File: src/rtl/sdpram_be.sv
// rtl/sdpram_be.sv - simple dual-port RAM with byte enables, 1/2-cycle read latency and post-reset init
module sdpram_be #(
    parameter int               Depth       = 8,
    parameter int               Width       = 32,
    parameter int               ByteWidth   = 8,
    parameter int               NumBytes    = Width / ByteWidth,
    parameter int               PtrWidth    = $clog2(Depth),
    parameter int               ReadLatency = 1,
    parameter int               RdwMode     = 1,
    parameter int               InitOnReset = 1,
    parameter logic [Width-1:0] InitValue   = '0
) (
    input  logic                clk,
    input  logic                rst,
    input  logic                i_wr_en,
    input  logic [PtrWidth-1:0] i_wr_addr,
    input  logic [Width-1:0]    i_wr_data,
    input  logic [NumBytes-1:0] i_wr_be,
    input  logic                i_rd_en,
    input  logic [PtrWidth-1:0] i_rd_addr,
    output logic [Width-1:0]    o_rd_data,
    output logic                o_rd_valid,
    output logic                o_ready
);

    typedef enum logic {INIT, READY} state_t;

    localparam logic [PtrWidth:0]   DepthP   = (PtrWidth + 1)'(Depth);
    localparam logic [PtrWidth-1:0] LastAddr = PtrWidth'(Depth - 1);

    state_t              r_state;
    state_t              w_state_nxt;
    logic [PtrWidth-1:0] r_cnt;
    logic [PtrWidth-1:0] w_cnt_nxt;
    logic                w_ready;
    logic                w_wr_go;
    logic                w_rd_go;
    logic                w_wr_in_range;
    logic                w_rd_in_range;
    logic [Width-1:0]    w_rd_word;
    logic [Width-1:0]    r_ram [Depth];
    logic [Width-1:0]    r_d1;
    logic                r_v1;

    always_ff @(posedge clk or posedge rst) begin
        if (rst) begin
            r_state <= (InitOnReset != 0) ? INIT : READY;
            r_cnt   <= '0;
        end else begin
            r_state <= w_state_nxt;
            r_cnt   <= w_cnt_nxt;
        end
    end

    always_comb begin
        w_state_nxt = r_state;
        w_cnt_nxt   = r_cnt;
        if (r_state == INIT) begin
            w_cnt_nxt = r_cnt + PtrWidth'(1);
            if (r_cnt == LastAddr) begin
                w_state_nxt = READY;
                w_cnt_nxt   = '0;
            end
        end
    end

    assign w_ready       = (r_state == READY);
    assign o_ready       = w_ready;
    assign w_wr_in_range = ({1'b0, i_wr_addr} < DepthP);
    assign w_rd_in_range = ({1'b0, i_rd_addr} < DepthP);
    assign w_wr_go       = w_ready && i_wr_en && w_wr_in_range;
    assign w_rd_go       = w_ready && i_rd_en;

    // Array has no reset; the init sequencer owns the write port while not READY.
    always_ff @(posedge clk) begin
        if (!w_ready) begin
            r_ram[r_cnt] <= InitValue;
        end else if (w_wr_go) begin
            for (int k = 0; k < NumBytes; k++) begin
                if (i_wr_be[k]) begin
                    r_ram[i_wr_addr][k*ByteWidth +: ByteWidth] <= i_wr_data[k*ByteWidth +: ByteWidth];
                end
            end
        end
    end

    always_comb begin
        w_rd_word = w_rd_in_range ? r_ram[i_rd_addr] : '0;
        // Forward only the bytes being written this cycle (w_wr_go implies an in-range address).
        if ((RdwMode != 0) && w_wr_go && (i_wr_addr == i_rd_addr)) begin
            for (int k = 0; k < NumBytes; k++) begin
                if (i_wr_be[k]) begin
                    w_rd_word[k*ByteWidth +: ByteWidth] = i_wr_data[k*ByteWidth +: ByteWidth];
                end
            end
        end
    end

    always_ff @(posedge clk or posedge rst) begin
        if (rst) begin
            r_d1 <= '0;
            r_v1 <= 1'b0;
        end else begin
            r_v1 <= w_rd_go;
            if (w_rd_go) begin
                r_d1 <= w_rd_word;
            end
        end
    end

    generate
        if (ReadLatency == 2) begin : g_lat2
            logic [Width-1:0] r_d2;
            logic             r_v2;

            always_ff @(posedge clk or posedge rst) begin
                if (rst) begin
                    r_d2 <= '0;
                    r_v2 <= 1'b0;
                end else begin
                    r_d2 <= r_d1;
                    r_v2 <= r_v1;
                end
            end

            assign o_rd_data  = r_d2;
            assign o_rd_valid = r_v2;
        end else begin : g_lat1
            assign o_rd_data  = r_d1;
            assign o_rd_valid = r_v1;
        end
    endgenerate

endmodule
File: config.mk
export PLATFORM = ihp-sg13g2
export DESIGN_NAME = sdpram_be
export DESIGN_NICKNAME = d
export VERILOG_FILES = /design/src/rtl/sdpram_be.sv
export SDC_FILE = /design/constraint.sdc
export NUM_CORES = 1
export LEC_CHECK = 0
export BUFFER_PORTS_ARGS = -buffer_cell sg13g2_buf_4
export CORE_MARGIN = 24
export CORE_UTILIZATION = 40
export CTS_BUF_LIST = sg13g2_buf_4
export DETAILED_ROUTE_END_ITERATION = 12
export SYNTH_ARGS = -nofsm -noshare
export SYNTH_HDL_FRONTEND = slang
export SYNTH_SLANG_ARGS = --single-unit
File: constraint.sdc
create_clock -name clk -period 1.55 [get_ports clk]
set_input_delay 0.2325 -clock clk [delete_from_list [all_inputs] [get_ports clk]]
set_output_delay 0.2325 -clock clk [all_outputs]
set_load 0.01 [all_outputs]
### Word level (Yosys, flattened, before mapping)

Memory sizes are Yosys's and may differ from the RTL's.
Cells that the tools add are included.

| word-level totals | value |
|---|---|
| bits in registers | 37 |
| bits in writable memories | 256 |
| input bits | 46 |
| output and inout bits | 34 |
| logic and storage cells | 40 |
| memories kept | 1 |

| cells by class | value |
|---|---|
| add/subtract/negate cells | 1 |
| equality and inequality tests | 2 |
| mux-type cells | 28 |
| reduce and logical (&&, ||, !) cells | 4 |

Memories:

| name | depth | width | rd ports | clocked after Yosys merged registers in | wr ports | line | source |
|---|---|---|---|---|---|---|---|
| r_ram | 8 | 32 | 1 | 0 | 1 | 41 | `logic [Width-1:0] r_ram [Depth];` |

Operators by type and width:

| operator | number |
|---|---|
| $mux 32 | 2 |
| $mux 8 | 4 |
| $reduce_or 32->1 | 1 |
| $mux 1 | 19 |
| $mux 3 | 2 |
| $mux 4 | 1 |
| $add 3x1->3 const B | 1 |
| $eq 3x3->1 | 1 |
| $eq 3x3->1 const B | 1 |
| $logic_and 1x1->1 | 3 |

### Logic depth before layout (Yosys ltp)

Gate-level depths: netlist of the first run.

| depth | value |
|---|---|
| depth after elaboration | 6 |
| mapped depth | 8 |

### Worst setup path after synthesis of the first run

OpenSTA, ideal clock, no wires.

| timing | value |
|---|---|
| kind | input-to-reg |
| start point | input port i_rd_addr[0] |
| end point | register r_d1[10] (netlist: o_rd_data[10]) |
| library setup time | 0.125 ns |
| data arrival time | 1.242 ns |
| setup slack | 0.183 ns |
| stages on the path | 6 |
| buffers on the path | 3 |
| cells stage by stage | buf_8 -> buf_2 -> buf_2 -> mux4_1 -> a221oi_1 -> o21ai_1 |

| on the way | value |
|---|---|
| cells in the longest elaborated chain, start to end | 3 |

Ends and longest elaborated chain:

| element | line | source |
|---|---|---|
| from (decl) | 20 | `input logic [PtrWidth-1:0] i_rd_addr,` |
| $mem_v2 8x32 / $eq 3x3->1 (equally long branches) | -- |  |
| $mux 8 / $logic_and 1x1->1 (equally long branches) | 92, 90 |  |
| $mux 32 (*) | 90 | `if ((RdwMode != 0) && w_wr_go && (i_wr_addr == i_rd_addr)) begin` |
| to (signal assigned) | 106 | `r_d1 <= w_rd_word;` |
| to (decl) | 42 | `logic [Width-1:0] r_d1;` |

Mark *: on every way between the ends. The rest lies on a longest branch, timed or not.
A chain may end at the register's enable or synchronous reset.

### Worst setup path in the final report of the first run

| timing | value |
|---|---|
| start point | register r_state (netlist: o_ready) |
| end point | memory r_ram[6][17] |

| on the way | value |
|---|---|
| cells in the longest elaborated chain, start to end | 6 |

Ends and longest elaborated chain:

| element | line | source |
|---|---|---|
| from (decl) | 31 | `state_t r_state;` |
| from (signal assigned) | 47 | `r_state <= (InitOnReset != 0) ? INIT : READY;` |
| from (signal assigned) | 50 | `r_state <= w_state_nxt;` |
| $logic_and 1x1->1 | 71 | `assign w_wr_go = w_ready && i_wr_en && w_wr_in_range;` |
| $mux 1 | 78 | `end else if (w_wr_go) begin` |
| $mux 1 | 76 | `if (!w_ready) begin` |
| $mux 1 (not written as such) | 81 | `r_ram[i_wr_addr][k*ByteWidth +: ByteWidth] <= i_wr_data[k*ByteWidth +: ByteWidth];` |
| $reduce_or 32->1 (no source line) | -- |  |
| $mux 32 (no source line) (tied with other cells) | -- |  |
| to (decl) | 41 |  |

Several ways; a longest one is shown, not always the timed one.

==> results.txt, run 1 <==
During I/O placement, the number of pins put on the boundary was 80. Global routing usage summed across all routing layers: 6.82%. Final clock period utilization by the worst path: 92.3%. The clock tree root driver cell is buf_4. Internal reg-to-reg setup slack: 120 ps. For the remaining design rule violation count, the log shows 0. The critical path is of the reg2reg type.

The switching share of power was 16.9%; the signal arrival time at the worst endpoint was 1710 ps. Wire segments on Metal4 add up to 938 um in the final route. After global routing the overflow that remains totals 0. After clock tree synthesis, the flow added hold-fix buffers numbering 0. The class of the tightest hold or removal check was in2reg. The number of antenna diodes in the final layout is 0.

Summing all placed instances gives a cell area of 28500 um2. The average footprint of a synthesized cell was 25.1 um2. Of the total power, combinational logic draws 9.8%. After synthesis the cells add up to 25300 um2. The first detailed-routing pass ran for 5 iterations.

The count of input and output buffers was 79. dfrbpq_1 takes more of the synthesized area than any other cell. The tools report the floorplan core area as 61700 um2.

The design received a total of 0 well taps at floorplan. The tools report the total negative setup slack as 0 ps. The tools report the via count as 8578. Destination of the worst register-to-register timing path: r_ram[6][17].

The number of maximum-capacitance violations is 0, and the number of clock buffers inserted by TritonCTS is 62. TritonCTS built the clock tree. No sink is reached through more buffers than the 3 on the longest clock path.

The design area is 29600 um2. The post-synthesis sequential area ratio was 56.8%. The worst hold path terminates at o_rd_data[2]. Width of the die: 299 um. Setup violations remaining at the end of the flow were counted as 0. The maximum fanout along the worst path was 8; the via count of the first global-routing pass was 9393. The register bit count reported by yosys is 293, and the power density of the placed cells is 566 nW/um2.

Of the cells placed in the final design, the portion with a size suffix greater than 1 is 15.1%. The final layout contains 1447 nets. Dividing the detail-routed wire length by the instance count gives 32.9 um.

The clock arrives with 17.5 ps of skew. The number of antenna violations at the first check in global routing was 0. After synthesis, the netlist uses 27 different library cells. The maximum number of pins on one net before global-route repair came out at 9.

Worst hold slack: 54.0 ps. The sequential share of power is 69.3%. The most frequent cell after synthesis was dfrbpq_1. The post-detailed-routing wire length came out at 47.3 mm. Setup repair after global routing left no endpoint under its margin.

Clock-pin slew was measured on the worst setup and hold paths at 50 ps. For this block, the initial DRC count from the detailed router was 371. The first global-routing pass estimated 70.1 mm of wire.

For the pin with the worst max-slew slack, the measured transition is 413 ps. The worst path in the final design needs a cycle of 1430 ps, including I/O delays and setup. Measured against its own limit, the worst slew margin works out to 83.5%. The logs give 6.85 mV for the maximum VDD drop and 0 for the number of max-fanout violations in the final report. In this run the number of H-tree levels came out at 3. The routed design uses 20.8 mm of Metal3 wire.

The run gives 0 as the number of pins exceeding their max-slew limit in the final report. Number of warnings printed during yosys synthesis: 1. The run gives 2180 nW as the leakage power. The overall die height came out at 299 um. The clock reaches the later pin of the worst-skew pair after 400 ps. The worst reg2reg path depth is 7. STA classifies the critical path startpoint as a register. For this run, the top clock speed supported by timing is 699 MHz. The cell count after synthesis came out at 1006.

Data on the critical path is required at its endpoint by 1830 ps. The synthesis-to-layout area growth is 17.3%. The run gives 89600 um2 as the area of the die. The reg-to-reg startpoint is o_ready. The worst hold path was traced through 3 stages. The post-layout utilization of the core was 48.0%; the internal power was 13.9 mW.

The flow ran to the end, and the final reports show no timing, DRC or antenna violations. Routability-driven placement finished with a final weighted congestion of 0.500. The remaining antenna violation count was 0. The main flop type after synthesis was dfrbpq_1. The tools report the wire length on Metal2 as 25.5 mm.

The tools report the worst-case setup slack after placement as -97.6 ps. After synthesis, the cell types taking the most area are dfrbpq_1 (57%), mux2_1 (20%), mux4_1 (9.7%). In this run the biggest area consumer among cell types represents 56.8% of the synthesized area.

The net switching power of the design came out at 2.83 mW. Ranked by instance count, the synthesized netlist is headed by dfrbpq_1 (293), mux2_1 (274), buf_1 (65), mux4_1 (64), o21ai_1 (58). The logs give 0 for the number of endpoints with negative hold slack in the final report and 41.0% for the effective utilization at floorplan. In this run the most critical hold path is launched from i_wr_data[2].

The clock network burns 20.9% of the power. Setup slack closes at 119 ps. The via count normalized by instance count was 5.97; the half-perimeter wire length after detailed placement was 34.0 mm. The kind of end point of the critical path is a register. The number of clock sinks is 293, and the number of placement rows is 65.
-- sequential cells by signal (all words and copies together) (netlist names) --
name / flops
r_cnt: 3
o_rd_data: 32
r_ram: 256
o_rd_valid: 1
o_ready: 1
-- worst max-delay path by stage --
stage                      start       endpoint  slack, ps  cells past startpoint
finish                   o_ready   r_ram[6][17]        120                      7
global route             o_ready    r_ram[1][9]        0.2                      6
CTS                      o_ready    r_ram[1][9]        110                      6
detailed placement    i_wr_be[2]   r_ram[6][20]       -100                      8
global placement      i_wr_be[2]   r_ram[6][21]        -40                      8
floorplan           i_rd_addr[0]  o_rd_data[10]        180                      6
-- cells in the final DEF, fill, tap and decap left out, drive strengths merged, types with 4 or more instances in the layout --
cell type and count:
a21o 4, a21oi 4, a221oi 28, and2 32, buf 255, dfrbpq 293
inv 43, mux2 274, mux4 64, nand2 60, nand3 4, nor2 18
nor2b 28, nor3 5, o21ai 58, tiehi 256, xor2 4
-- power groups by stage --
stage | Clock [mW] | Combinational [mW] | Sequential, mW
2_1_floorplan | 0 | 1.14 | 11.7
3_3_place_gp | 0 | 1.62 | 11.7
3_5_place_dp | 0 | 1.63 | 11.8
4_1_cts | 3.52 | 1.65 | 11.6
5_1_grt | 3.83 | 1.78 | 11.7
6_report | 3.50 | 1.64 | 11.6
-- cell families after synthesis --
group	synth area share, %
buffers and inverters	4.28
multiplexers	29.3
XOR/XNOR	0.345
other	0.0287
flip-flops	56.8
AND/OR/NAND/NOR	5.16
AO/OA/AOI/OAI	4.04
-- metal layers --
| metal | part of all wire, % | track usage [%] |
|---|---|---|
| Metal2 | 54 | 16.6 |
| Metal4 | 2.0 | 0.330 |
| Metal3 | 44 | 10.9 |
| Metal5 | 0.038 | 0 |
-- layout make-up --
class / count / area, um2
multi-input combinational: 591 / 9820
sequential: 293 / 14400
tie: 256 / 1860
clock buffer: 65 / 943
timing repair buffer: 190 / 2400
fill: 3404 / 32100
inverter: 7 / 38.1
clock inverter: 36 / 212
-- through the flow --
step / instances / total power, mW
4_1_cts: 1438 / 16.8
3_3_place_gp: 1337 / 13.4
3_5_place_dp: 1337 / 13.4
2_1_floorplan: 1261 / 12.8
6_report: 1438 / 16.8
5_1_grt: 1438 / 17.3
-- repair_timing --
item,4_1_cts,5_1_grt
endpoints found under the setup margin,0,1
gates resized for setup,0,1
setup buffers,0,0
-- worst max-delay path, stage by stage (launching register included) --
cell and delay (ps):
dfrbpq_1 200, nand2_2 100, nor2_2 180, buf_1 170, o21ai_1 220, nand2_1 120, buf_4 150, mux2_1 170
Note: power is estimated with default switching activity, not from simulation.
==> inputs of run 2 (changes only) <==
--- a/config.mk
+++ b/config.mk
@@ -7,9 +7,10 @@
 export LEC_CHECK = 0
 export BUFFER_PORTS_ARGS = -buffer_cell sg13g2_buf_4
 export CORE_MARGIN = 24
-export CORE_UTILIZATION = 40
+export CORE_UTILIZATION = 55
 export CTS_BUF_LIST = sg13g2_buf_4
 export DETAILED_ROUTE_END_ITERATION = 12
+export PLACE_DENSITY = 0.76
 export SYNTH_ARGS = -nofsm -noshare
 export SYNTH_HDL_FRONTEND = slang
 export SYNTH_SLANG_ARGS = --single-unit
==> run 2 against run 1 <==
Compared with the run above: sequential cell count is the same; wire length decreased by 8.0%; count of clock-buffer cells in the layout did not move; design area is 0.48% lower; first-iteration DRC count is 8.9% higher; combinational power is essentially flat; utilization grew 17 points; critical path type unchanged.
==> results.txt, run 2 (synthesis gave the netlist of run 1 again) <==
The tools report the violation count after the first detailed-routing iteration as 404 (was 371). The internal reg-to-reg setup slack is 70 ps (was 120 ps), and the final critical path time including I/O delays and setup is 1480 ps (was 1430 ps). The number of clock sinks was 293 (unchanged). The internal power is 13.9 mW (about the same), and the overall die height is 262 um (was 299 um). Number of pins exceeding their max-slew limit in the final report: 0 (unchanged). The run gives 9.7% (was 9.8%) as the relative contribution of combinational cells to total power. The clock tree root driver cell was buf_4 (unchanged). Setup repair after global routing left no endpoint under its margin.

The via count normalized by instance count is 5.92 (was 5.97). Worst setup path category: reg2reg (unchanged). The run gives 56 (was 65) as the number of placement rows. Endpoint of the worst hold path: o_rd_data[4] (was o_rd_data[2]). The destination of the worst register-to-register timing path is r_ram[4][15] (was r_ram[6][17]).

The floorplan core area was 45300 um2 (was 61700 um2); the normalized max-slew margin was 85.3% (was 83.5%). The flow ran to the end, and the final reports show no timing, DRC or antenna violations. The via count is 8510 (was 8578).

The switching share of power is 16.4% (was 16.9%), and the global placer's final weighted congestion is 0.501 (was 0.500). The clock transition at the registers of the reported paths was 50 ps (about the same); the width of the die was 262 um (was 299 um). The kind of end point of the critical path is a register (unchanged). The number of endpoints with negative hold slack in the final report is 0 (unchanged), and the leakage power is 1180 nW (was 2180 nW). Maximum fanout along the worst path: 8 (unchanged). The tools report the signal arrival time at the worst endpoint as 1750 ps (was 1710 ps). The run gives 9302 (was 9393) as the via count of the first global-routing pass.

The number of cells on the worst hold path works out to 3 (unchanged). The most common library cell in the layout ignoring fill and taps is dfrbpq_1 (unchanged). The antenna diode instance count was 0 (unchanged); the slew of the pin with the lowest slew margin was 368 ps (was 413 ps).

The run gives 69.8% (was 69.3%) as the sequential share of power. The logs give 1.31 ps (was -97.6 ps) for the worst-case setup slack after placement and 4 (was 5) for the first-pass detailed-route iteration total. The remaining antenna violation count was 0 (unchanged). The kind of start point of the critical path is a register (unchanged). The final routed wire length divided by cell count works out to 30.3 um (was 32.9 um). The number of maximum-capacitance violations is 0 (unchanged), and the wire length on Metal2 is 22.9 mm (was 25.5 mm).

The tap cell count was 0 (unchanged); the clock power share was 20.5% (was 20.9%). The start point of the critical path is o_ready (unchanged). Final setup violation count: 0 (unchanged).

Most used cells in the layout excluding fill and tap cells: dfrbpq_1 (292), mux2_1 (274), tiehi (256), buf_4 (163), mux4_1 (64) (was dfrbpq_1 (293), mux2_1 (274), tiehi (256), buf_4 (170), mux4_1 (64)). The tools report the area of the die as 68800 um2 (was 89600 um2). The overall overflow remaining after global route is 0 (unchanged). Global-route wire length before repair: 66.8 mm (was 70.1 mm). The largest register by flop count was r_ram (unchanged). The half-perimeter wire length after detailed placement was 32.5 mm (was 34.0 mm). The Metal3 wire length is 19.4 mm (was 20.8 mm), and the power density of the placed cells is 565 nW/um2 (was 566 nW/um2). The run gives 0 (unchanged) as the remaining design rule violation count. The tools report the clock latency on the worst-skew pair as 390 ps (was 400 ps). TritonCTS built the clock tree. The worst hold slack is 67.1 ps (was 54.0 ps), and the effective utilization at floorplan is 55.7% (was 41.0%).

The H-tree depth was 3 (unchanged). Class of the tightest hold or removal check: in2reg (unchanged). For the worst-case clock skew, the log shows 18.6 ps (was 17.5 ps). Global routing usage summed across all routing layers: 8.35% (was 6.82%). The total power after layout was 16.6 mW (was 16.8 mW); the fraction of layout instances using a drive strength above 1 was 15.4% (was 15.1%). The final clock period utilization by the worst path works out to 95.5% (was 92.3%).

Reg-to-reg startpoint: o_ready (unchanged). For the post-detailed-routing wire length, the log shows 43.5 mm (was 47.3 mm). The maximum number of buffers from clock root to sink was 3 (unchanged). The number of flip-flops in the largest register works out to 256 (unchanged).

Synthesis-to-layout area growth: 16.7% (was 17.3%). Number of max-fanout violations in the final report: 0 (unchanged). Maximum number of pins on one net before global-route repair: 9 (unchanged). The I/O pin count is 80 (unchanged), and the count of input and output buffers is 79 (unchanged).

The logs give 0 (unchanged) for the total setup buffers inserted after CTS and 69.9 ps (was 119 ps) for the worst-case setup margin in the final layout. The required time of the worst setup path was 1820 ps (was 1830 ps); the net switching power of the design was 2.73 mW (was 2.83 mW). The maximum VDD drop was 10.6 mV (was 6.85 mV); the number of antenna violations at the first check in global routing was 0 (unchanged).

The fmax was 676 MHz (was 699 MHz); the worst reg2reg path depth was 7 (unchanged). The tools report the final-stage net count as 1450 (was 1447). The number of clock buffers inserted by TritonCTS was 60 (was 62). The Metal4 wirelength from detailed routing is 1.20 mm (was 938 um). The critical hold path startpoint was i_wr_data[4] (was i_wr_data[2]).
## run 2: timing repair
action                                  in CTS  in global routing
gates resized for setup                      1                  1
hold buffers                                 1                  0
pin swaps                                    0                  0
endpoints found under the setup margin       2                  3
endpoints found under the hold margin        1                  0
## run 2: through the flow
stage	utilization [%]	cell area [um2]	cells	setup TNS, ps
after floorplan	-	27100	1261	0
after global placement	62.5	28300	1341	-2.82
after detailed placement	62.5	28300	1341	0
after CTS	65.1	29500	1437	0
after global routing	65.1	29500	1437	0
final	65.1	29500	1437	0
## run 2: critical path, stage by stage, from the launching register on
cell	delay, ps
dfrbpq_2	250
nand2_2	110
nor2_2	120
buf_2	160
mux2_1	220
nor2_1	150
buf_4	180
mux2_1	170
## run 2: area by class of cell
type	count	area, um2
sequential	293	14400
fill	2057	15800
clock inverter	30	181
clock buffer	65	943
tie	256	1860
inverter	7	38.1
multi-input combinational	591	9820
timing repair buffer	195	2280
## run 2: routing by layer
metal	vias up	part of all wire, %	global-route usage, %
Metal4	2	2.8	0.0251
Metal2	3885	53	20.3
Metal1	4496	-	-
Metal5	-	0.030	0
Metal3	127	45	13.7
## run 2: power by group through the flow
stage / clock [mW] / sequential, mW / combinational (mW)
after floorplan: 0 / 11.7 / 1.14
after global placement: 0 / 11.7 / 1.58
after detailed placement: 0 / 11.8 / 1.62
after CTS: 3.43 / 11.6 / 1.63
after global routing: 3.75 / 11.7 / 1.77
final: 3.41 / 11.6 / 1.62
## run 2: worst max-delay path by stage
stage | end | cells after the start | slack (ps)
after floorplan | o_rd_data[10] | 6 | 180
after global placement | r_ram[7][14] | 8 | -2
after detailed placement | r_ram[7][10] | 8 | 1
after CTS | r_ram[7][12] | 7 | 70
after global routing | r_ram[4][9] | 7 | 4
final | r_ram[4][15] | 7 | 70
==> inputs of run 3 (changes only) <==
--- a/config.mk
+++ b/config.mk
@@ -7,10 +7,10 @@
 export LEC_CHECK = 0
 export BUFFER_PORTS_ARGS = -buffer_cell sg13g2_buf_4
 export CORE_MARGIN = 24
-export CORE_UTILIZATION = 55
+export CORE_UTILIZATION = 60
 export CTS_BUF_LIST = sg13g2_buf_4
 export DETAILED_ROUTE_END_ITERATION = 12
-export PLACE_DENSITY = 0.76
+export PLACE_DENSITY = 0.82
 export SYNTH_ARGS = -nofsm -noshare
 export SYNTH_HDL_FRONTEND = slang
 export SYNTH_SLANG_ARGS = --single-unit
==> run 3 against run 2 <==
Compared with the run above: global-route usage increased by 0.78 points; maximum frequency up 3.3%; critical path type unchanged; sequential power is essentially flat; wire length up 2.6%; non-clock buffer count decreased by 12.
==> results.txt, run 3 (synthesis gave the netlist of run 1 again) <==
The count of input and output buffers was 79 (unchanged); the required time of the worst setup path was 1830 ps (was 1820 ps). Slew of the pin with the lowest slew margin: 297 ps (was 368 ps). The run gives 3 (unchanged) as the maximum number of buffers from clock root to sink.

Final setup violation count: 0 (unchanged). For the final non-filler cell total, the log shows 1425 (was 1437). The fraction of layout instances using a drive strength above 1 was 14.9% (was 15.4%); the synthesis-to-layout area growth was 16.7% (about the same). For the post-detailed-routing wire length, the log shows 44.6 mm (was 43.5 mm). The via count of the first global-routing pass was 9271 (was 9302).

Largest register by flop count: r_ram (unchanged). The final critical path time including I/O delays and setup came out at 1430 ps (was 1480 ps). The run gives 56.9 ps (was 67.1 ps) as the worst hold slack. For the count of hold-fix buffers inserted at cts, the log shows 0 (was 1).

TritonCTS built the clock tree. The tools report the remaining design rule violation count as 0 (unchanged). The power density of the placed cells is 564 nW/um2 (was 565 nW/um2).

Most used cells in the layout excluding fill and tap cells: dfrbpq_1 (293), mux2_1 (274), tiehi (256), buf_4 (154), mux4_1 (64) (was dfrbpq_1 (292), mux2_1 (274), tiehi (256), buf_4 (163), mux4_1 (64)). The logs give 8533 (was 8510) for the via count and 59 (was 60) for the number of clock buffers inserted by TritonCTS. The remaining antenna violation count is 0 (unchanged). First-pass detailed-route iteration total: 4 (unchanged).

The final routed wire length divided by cell count is 31.3 um (was 30.3 um), and the clock transition at the registers of the reported paths is 50 ps (about the same). The maximum number of pins on one net before global-route repair is 9 (unchanged), and the overall die height is 253 um (was 262 um). The run gives 41100 um2 (was 45300 um2) as the floorplan core area. The global-route wire length before repair was 68.4 mm (was 66.8 mm).

Cell family with the largest share of critical-path delay: simple AND/OR/NAND/NOR gates (was multiplexers). Metal3 wire length: 18.9 mm (was 19.4 mm). The tools report the clock tree root driver cell as buf_4 (unchanged).

Kind of start point of the critical path: a register (unchanged). The fmax was 698 MHz (was 676 MHz). The normalized max-slew margin is 88.1% (was 85.3%). The total setup buffers inserted after CTS came out at 0 (unchanged).

The number of max-fanout violations in the final report is 0 (unchanged). The tools report the cell count after placement as 1330 (was 1341). The delay of the slowest critical-path stage is 260 ps (was 250 ps), and the combined buffer and inverter count along the critical path is 2 (unchanged).

The run gives 61.5% (was 55.7%) as the effective utilization at floorplan. Class of the tightest hold or removal check: in2reg (unchanged). Total power after layout: 16.6 mW (about the same). The number of clock sinks was 293 (unchanged); the clock latency on the worst-skew pair was 410 ps (was 390 ps). The tools report the maximum VDD drop as 5.77 mV (was 10.6 mV). Area of the die: 64100 um2 (was 68800 um2).

Final clock period utilization by the worst path: 92.5% (was 95.5%). The width of the die works out to 253 um (was 262 um). The number of placement rows is 53 (was 56).

The number of maximum-capacitance violations was 0 (unchanged). The kind of end point of the critical path is a register (unchanged). The worst-case clock skew was 31.6 ps (was 18.6 ps); the global placer's final weighted congestion was 0.502 (was 0.501). The H-tree depth was 3 (unchanged).

For the global routing usage summed across all routing layers, the log shows 9.13% (was 8.35%). The number of cells on the worst hold path was 3 (unchanged); the post-cts repair resize count was 0 (was 1). The master of the slowest instance on the critical path is and2_1 (was dfrbpq_2).

The number of cells on the critical path is 6 (was 7), and the number of flip-flops in the largest register is 256 (unchanged). The I/O pin count came out at 80 (unchanged). The run gives 1710 ps (was 1750 ps) as the signal arrival time at the worst endpoint.

The violation count after the first detailed-routing iteration was 440 (was 404); the worst reg2reg path depth was 6 (was 7). For the leakage power, the log shows 916 nW (was 1180 nW). The tools report the number of endpoints with negative hold slack in the final report as 0 (unchanged). The run finished with clean final reports.

The Metal4 wirelength from detailed routing is 1.51 mm (was 1.20 mm). The worst setup path category is reg2reg (unchanged). The via count normalized by instance count is 5.99 (was 5.92). The tools report the half-perimeter wire length after detailed placement as 32.6 mm (was 32.5 mm). Most common library cell in the layout ignoring fill and taps: dfrbpq_1 (unchanged). The antenna diode instance count is 0 (unchanged), and the number of antenna violations at the first check in global routing is 0 (unchanged).

The logs give 1437 (was 1450) for the final-stage net count and 0 (unchanged) for the overall overflow remaining after global route. The maximum fanout along the worst path was 8 (unchanged); the number of pins exceeding their max-slew limit in the final report was 0 (unchanged). The cell repeated most along the worst path was buf_1 (was mux2_1). The run gives 0 (unchanged) as the tap cell count. Worst-path cell chain: nand2_2 > nor2_2 > buf_1 > buf_1 > and2_1 > mux2_1 (was nand2_2 > nor2_2 > buf_2 > mux2_1 > nor2_1 > buf_4 > mux2_1). Setup repair after global routing left no endpoint under its margin.

The tools report the wire length on Metal2 as 24.2 mm (was 22.9 mm).
run 3: stage by stage:
| stage | TNS [ps] | instance area, um2 | util [%] | worst slack (ps) |
|---|---|---|---|---|
| after floorplan | 0 | 27100 | - | 183 |
| after CTS | 0 | 29500 | 71.8 | 93.5 |
| after global placement | 0 | 28400 | 69.1 | 25.2 |
| after detailed placement | -1.31 | 28400 | 69.1 | -1.31 |
| final | 0 | 29500 | 71.8 | 117 |
| after global routing | 0 | 29500 | 71.8 | 2.25 |
run 3: final timing paths:
check | slack (ps) | start | end
setup / recovery | 120 | o_ready | r_ram[2][5]
hold / removal | 60 | i_wr_data[15] | o_rd_data[15]
setup reg to reg | 120 | o_ready | r_ram[2][5]
hold reg to reg | 290 | o_rd_data[11] | o_rd_data[11]
max in group asynchronous | 930 | rst | o_rd_data[24]
min in group asynchronous | 290 | rst | o_rd_data[11]
run 3: routing by layer:
metal / global-route usage, % / part of all wire [%] / vias to the layer above
Metal1: - / - / 4477
Metal2: 23.1 / 54 / 3870
Metal3: 13.9 / 42 / 184
Metal4: 0.503 / 3.4 / 2
Metal5: 0 / 0.0067 / -
run 3: worst reg2reg max path, stage delays in order, from the launching register on:
cell	delay (ps)
dfrbpq_1	210
nand2_2	100
nor2_2	170
buf_1	200
buf_1	240
and2_1	260
mux2_1	150
run 3: power breakdown:
group | internal (mW) | switching, mW
registers | 11.3 | 0.290
clock network | 1.61 | 1.79
logic | 0.977 | 0.647
run 3: final cells by class:
| cell class | count | area [um2] |
|---|---|---|
| Sequential cell | 293 | 14400 |
| Fill cell | 1712 | 11600 |
| Multi-Input combinational cell | 591 | 9820 |
| Timing Repair Buffer | 183 | 2300 |
| Tie cell | 256 | 1860 |
| Clock buffer | 65 | 943 |
| Clock inverter | 30 | 180 |
| Inverter | 7 | 39.9 |
